### config.mk
export PLATFORM = ihp-sg13g2
export DESIGN_NAME = rr_arbiter
export DESIGN_NICKNAME = d
export VERILOG_FILES = /design/src/rtl/rr_arbiter.sv
export SDC_FILE = /design/constraint.sdc
export NUM_CORES = 1
export LEC_CHECK = 0
export ABC_AREA = 1
export BUFFER_PORTS_ARGS = -buffer_cell sg13g2_buf_2
export CAP_MARGIN = 10
export CORE_AREA = 18 18 81 84
export DETAILED_ROUTE_END_ITERATION = 10
export DIE_AREA = 0 0 99 102
export PLACE_DENSITY_LB_ADDON = 0.1
export SYNTH_ARGS = -nofsm -noshare
export SYNTH_HDL_FRONTEND = slang
export SYNTH_SLANG_ARGS = --single-unit
### constraint.sdc
create_clock -name clk -period 1.8 [get_ports clk]
set_clock_uncertainty 0.05 [all_clocks]
set_input_delay 0.18 -clock clk [delete_from_list [all_inputs] [get_ports clk]]
set_output_delay 0.18 -clock clk [all_outputs]
set_load 0.01 [all_outputs]
### src/rtl/rr_arbiter.sv
// rr_arbiter: 4-way round-robin arbiter with bounded hold time, grant encoded for a 2-to-4 decoder.
module rr_arbiter #(
  parameter int MAX_HOLD = 8
) (
  input  logic       clk,
  input  logic       rst,
  input  logic [3:0] req,
  output logic       x0,
  output logic       x1,
  output logic       e
);
  typedef enum logic {IDLE, GRANT} state_t;
  state_t      state_q, state_d;
  logic [1:0]  idx_q, idx_d, last_q, last_d, win;
  logic [7:0]  cnt_q, cnt_d;
  logic        found, hold;
  // Scan offsets from farthest to nearest so the nearest requester after last wins.
  always_comb begin
    win = last_q;
    for (int i = 4; i >= 1; i--)
      if (req[last_q + 2'(i)]) win = last_q + 2'(i);
  end
  assign found = |req;
  assign hold  = (state_q == GRANT) && req[idx_q] && (cnt_q < 8'(MAX_HOLD));
  always_comb begin
    state_d = (hold || found) ? GRANT : IDLE;
    idx_d   = (hold || !found) ? idx_q : win;
    last_d  = (hold || !found) ? last_q : win;
    cnt_d   = hold ? cnt_q + 8'd1 : found ? 8'd1 : 8'd0;
  end
  always_ff @(posedge clk) begin
    if (rst) begin
      state_q <= IDLE;
      idx_q   <= 2'd0;
      last_q  <= 2'd3;
      cnt_q   <= 8'd0;
    end else begin
      state_q <= state_d;
      idx_q   <= idx_d;
      last_q  <= last_d;
      cnt_q   <= cnt_d;
    end
  end
  assign x0 = idx_q[1];
  assign x1 = idx_q[0];
  assign e  = (state_q == IDLE);
endmodule

==> out/metrics.yaml, run 1 <==
synthesis:
  syn_avg_cell_area_um2: 14.9
  synthCells: 89
  netlist_area_mm2: 0.00133
  ys_types: 20
  ys_warn_count: 1
  ys_seq_area_share_pct: 48.0
  ys_ff_latch: 13
timing:
  finalCritPeriodShare_pct: 69.2
  fmax_ghz: 0.803
  fin_crit_ns: 1.24
  tns_ns: 0
  setup_violations: 0
  relSlewSlack_pct: 88.3
  slew_violations: 0
  hold_viol_final: 0
  hold_ws_ns: 0.105
  rsz0062_at_grt: "false"
  drv_fanout: 0
  tightest_slew_ns: 0.292
critical_path:
  crit_path_max_fanout: 7
  arrival_ns: 1.24
  r2r-start: "last_q[0]"
  r2r_end: "idx_q[0]"
  worstPathRequired_ns: 1.80
  crit_path_start_kind: "flip-flop"
  cp_slowest_cell: "dfrbpq_1"
  critPathTopFamily: "simple AND/OR/NAND/NOR gates"
  crit_type: "reg2reg"
  crit_path_cell_trace: "buf_1 -> inv_1 -> nand2_1 -> nand2_2 -> nor2_2 -> nor2_2 -> nand2_2 -> nand2_1 -> nand2_1 -> nand3_1 -> a21oi_1"
  path_common_cell: "nand2_1"
  critPathBufInv: 2
  rr_worst_depth: 11
  crit_start: "last_q[0]"
  max_stage_delay_ns: 0.25
  critical_path.endpoint_type: "flip-flop"
  r2r_slack_ns: 0.56
detailed_routing:
  drc: 0
  dr.pass1.iters: 3
  viasPerCell: 4.78
  vias: 554
  wire_per_inst_um: 16.6
  ant_nets: 0
  routed_wl_um: 1920
  drtIter0Drc: 68
global_route:
  grt_max_degree: 8
  grt.total_usage_pct: 3.15
  grt_pass1_vias: 555
  grt_overflow: 0
  antenna_found_initial: 0
  grt_first_pass_wirelength_um: 3360
floorplan:
  die_h_um: 102
  die-area_mm2: 0.0101
  rows: 17
  core_region_area_mm2: 0.00401
  ios: 9
  start_util_pct: 33.1
  nWellTaps: 0
  die_w_um: 99
finish:
  regArea_um2: 637
  diodes: 0
  drive_above_1_share_pct: 20.7
  multi_input_area_um2: 568
  synthToLayoutAreaGrowth_pct: 13.3
  layout_commonest_cell: "nand2_1"
  nNetsFinal: 123
  fill_cells: 278
  final_cell_mix: "nand2_1, dfrbpq_1, tiehi"
worst_hold_path:
  holdCritPathClass: "in2reg"
  worstHoldEndpoint: "idx_q[0]"
  whs_path_depth: 2
  worstHoldStart: "rst"
clocking:
  cts_resized: 0
  cts_buffer_depth: 2
  hold_buffers: 0
  cts.clk_slew.worst_paths_ns: 0.07
  root_buffer: "buf_2"
  htreeDepth: 1
  worstSkewPairLatency_ns: 0.17
  cts_buffers: 3
  cts_setup_buffers: 0
  cts.sinks: 13
  cts_tree: "built"
power_and_ir_drop:
  ir_worst_vdd_uv: 2530
  leakage_nw: 159
  power.density_mw_per_mm2: 523
run_status:
  status: "finished clean"
place:
  io_buffers: 8
  routabilityCongestion: 0.452
  hpwl_um: 1610
flow_run:
  maxCapViolations: 0
[report_power, final]
| group | switching (mW) | internal, mW | total [mW] |
|---|---|---|---|
| sequential | 0.0318 | 0.435 | 0.467 |
| combinational | 0.129 | 0.0991 | 0.228 |
| clock | 0.0570 | 0.0352 | 0.0923 |
[final cells by class]
class	instances	area share, %
Clock buffer	3	1.81
Clock inverter	1	0.362
Timing Repair Buffer	9	5.31
Multi-Input combinational cell	62	37.8
Sequential cell	13	42.3
Tie cell	17	8.20
Inverter	11	4.22
[registers in the layout, indices dropped and copies added, names as in the netlist]
signal   flops
cnt_q        8
idx_q        2
last_q       2
state_q      1
[cells in the mapped netlist]
master / count / area, um^2
nand2_1: 20 / 145
dfrbpq_1: 13 / 637
inv_1: 9 / 49.0
nor2_1: 8 / 58.1
nor2_2: 6 / 65.3
a21oi_1: 5 / 45.4
nand3_1: 5 / 45.4
nand2_2: 4 / 43.5
o21ai_1: 3 / 27.2
xor2_1: 3 / 43.5
inv_2: 2 / 14.5
nand3b_1: 2 / 25.4
nor3_1: 2 / 18.1
buf_16: 1 / 45.4
nor2b_1: 1 / 9.07
nor3_2: 1 / 16.3
nor4_1: 1 / 10.9
tiehi: 1 / 7.26
tielo: 1 / 7.26
xnor2_1: 1 / 14.5
[through the flow]
step	total power, mW	setup slack [ns]	cell area (um^2)	std cells	util, %
finish	0.787	0.555	1500	116	37.5
global route	0.845	0.371	1500	116	37.5
CTS	0.793	0.554	1500	116	37.5
detailed placement	0.702	0.581	1470	112	36.7
global placement	0.702	0.601	1470	112	36.7
floorplan	0.679	0.873	1440	104	-
[metal layers]
metal,GRT usage (%),routed length [um]
Metal3,3.98,746
Metal4,0,0
Metal2,9.17,1180
Metal5,0,0
[kinds of logic (layout without fill, tap and decap cells)]
logic type / after synthesis / in the layout / synth area share [%]
AO/OA/AOI/OAI: 8 / 8 / 5.46
XOR/XNOR: 4 / 4 / 4.37
AND/OR/NAND/NOR: 50 / 50 / 32.9
other: 2 / 17 / 1.09
flip-flops: 13 / 13 / 48.0
buffers and inverters: 12 / 24 / 8.20
[worst max path at each step]
stage / end / cells past startpoint / slack, ns
after floorplan: idx_q[0] / 8 / 0.87
after global placement: idx_q[0] / 11 / 0.60
after detailed placement: idx_q[0] / 11 / 0.58
after CTS: idx_q[0] / 11 / 0.55
after global routing: idx_q[0] / 11 / 0.37
final: idx_q[0] / 11 / 0.56
Power figures use the tool's default switching activity.
==> run 2: changes to the inputs <==
- clock period: 1.8 -> 1.1 ns (I/O delays scaled with it)
==> run 2 against run 1 <==
Net effect:
- clock-buffer cell count is the same
- global-route usage is essentially flat
- sequential share of layout area shrank 2.0 points
- register-to-register slack lost 0.49 ns
- critical endpoint is now last_q[0]
- largest cell class unchanged
- core utilization grew 2.2 points
- largest power group unchanged
- total power grew 76%
- first-iteration DRC count shrank 40%
- critical path depth shrank 2
- via count grew 3.6%
- highest routed layer is now Metal4
==> out/metrics.yaml, run 2 (same netlist as run 1, synthesis figures left out) <==
critical_path:
  crit_path_cell_trace: "buf_8 -> xor2_1 -> nor2_2 -> nor2_2 -> nand2_2 -> nand3_1 -> nand3_1 -> buf_1 -> nand2_1"
  arrival_ns: 1.05
  crit_start: "last_q[0]"
  critical_path.endpoint_type: "flip-flop"
  r2r-start: "last_q[0]"
  r2r_end: "last_q[0]"
  crit_path_max_fanout: 4
  max_stage_delay_ns: 0.23
  worstPathRequired_ns: 1.11
  crit_type: "reg2reg"
  r2r_slack_ns: 0.06
  rr_worst_depth: 9
  crit_path_start_kind: "flip-flop"
  crit_end: "last_q[0]"
  cp_slowest_cell: "dfrbpq_2"
detailed_routing:
  wl_metal3_um: 772
  viasPerCell: 4.74
  dr.pass1.iters: 3
  routed_wl_um: 1970
  vias: 574
  ant_nets: 0
  drc: 0
  drtIter0Drc: 41
  wire_per_inst_um: 16.3
  dr_wl_metal4_um: 5
  wl_metal2_um: 1190
clocking:
  cts.sinks: 13
  htreeDepth: 1
  worstSkewPairLatency_ns: 0.17
  cts_tree: "built"
  cts.clk_slew.worst_paths_ns: 0.07
  root_buffer: "buf_2"
  hold_buffers: 0
  cts_buffers: 3
  cts_buffer_depth: 2
finish:
  diodes: 0
  finalNonFillerCells: 121
  biggestRegsByFlops: "cnt_q (8), idx_q (2), last_q (2)"
  fill_cells: 263
  drive_above_1_share_pct: 28.1
  largest_reg_flops: 8
  final_cell_mix: "nand2_1, tiehi, buf_2"
  regMostFlops: "cnt_q"
  nNetsFinal: 128
  synthToLayoutAreaGrowth_pct: 19.9
  layout_commonest_cell: "nand2_1"
  utilization_pct: 39.7
  finalInstanceArea_mm2: 0.00159
global_route:
  grt_overflow: 0
  grt.total_usage_pct: 3.13
  antenna_found_initial: 0
  grt_first_pass_wirelength_um: 3440
  grt_max_degree: 8
  grt_pass1_vias: 625
place:
  hpwl_um: 1580
  postPlaceCellArea_mm2: 0.00149
  dp.cells: 114
  dp_slack_ns: 0.0362
  io_buffers: 8
  routabilityCongestion: 0.439
power_and_ir_drop:
  ir_worst_vdd_uv: 6240
  switching_share_pct: 27.7
  leakage_nw: 156
  p_int_mw: 1.00
  p_clk_share_pct: 10.8
  seqPwrFrac_pct: 55.5
  power.density_mw_per_mm2: 872
  comb_power_share_pct: 33.7
  p_switching_mw: 0.385
timing:
  relSlewSlack_pct: 90.1
  setup_violations: 0
  fin_crit_ns: 1.04
  drv_fanout: 0
  hold_viol_final: 0
  finalCritPeriodShare_pct: 94.3
  tightest_slew_ns: 0.249
  tns_ns: 0
  layout_setup_ws_ns: 0.0632
  slew_violations: 0
  rsz0062_at_grt: "true"
  fmax_ghz: 0.964
floorplan:
  ios: 9
  die-area_mm2: 0.0101
  core_region_area_mm2: 0.00401
  nWellTaps: 0
  die_h_um: 102
  die_w_um: 99
  rows: 17
  start_util_pct: 33.1
flow_run:
  maxCapViolations: 0
worst_hold_path:
  holdCritPathClass: "in2reg"
run_status:
  status: "finished clean"
[run 2: power by group through the flow]
stage	combinational [mW]	sequential (mW)	clock, mW
finish	0.468	0.771	0.150
floorplan	0.341	0.770	0
global placement	0.389	0.768	0
detailed placement	0.393	0.768	0
CTS	0.395	0.755	0.160
global route	0.524	0.777	0.177
[run 2: critical path, delay by kind of cell (launching register included)]
| kind | cells | cell delay [ns] |
|---|---|---|
| XOR/XNOR | 1 | 0.11 |
| buffers and inverters | 2 | 0.18 |
| flip-flops | 1 | 0.23 |
| AND/OR/NAND/NOR | 6 | 0.36 |
[run 2: worst min-delay path by stage]
stage               endpoint  depth (start not counted)  start
floorplan           idx_q[0]                          1    rst
global placement    idx_q[1]                          2    rst
detailed placement  idx_q[1]                          2    rst
CTS                 idx_q[1]                          2    rst
global route        idx_q[1]                          2    rst
finish              idx_q[1]                          2    rst
[run 2: repair_timing]
item                                    in CTS  in global routing
endpoints found under the setup margin       0                  8
setup buffers                                0                  3
resized for setup                            0                 13
[run 2: routing by layer]
layer	vias up	GRT usage, %	part of all wire (%)
Metal5	-	0	0
Metal4	0	0	0.25
Metal3	2	4.31	39
Metal2	240	8.65	61
Metal1	332	-	-
[run 2: cell type report]
| cell class | count | area (um^2) | area share [%] |
|---|---|---|---|
| flip-flops and latches | 13 | 642 | 40.3 |
| multi-input cells | 62 | 579 | 36.3 |
| repair buffers | 14 | 149 | 9.34 |
| tie cells | 17 | 123 | 7.74 |
| inverters | 11 | 67.1 | 4.21 |
| clock buffers | 3 | 27.2 | 1.71 |
| clock inverters | 1 | 5.44 | 0.342 |
[run 2: metrics by stage]
step	power, mW	hold WS [ns]
after detailed placement	1.16	0.214
after CTS	1.31	0.0203
after global placement	1.16	0.213
final	1.39	0.0271
after floorplan	1.11	0.113
after global routing	1.48	0.0116
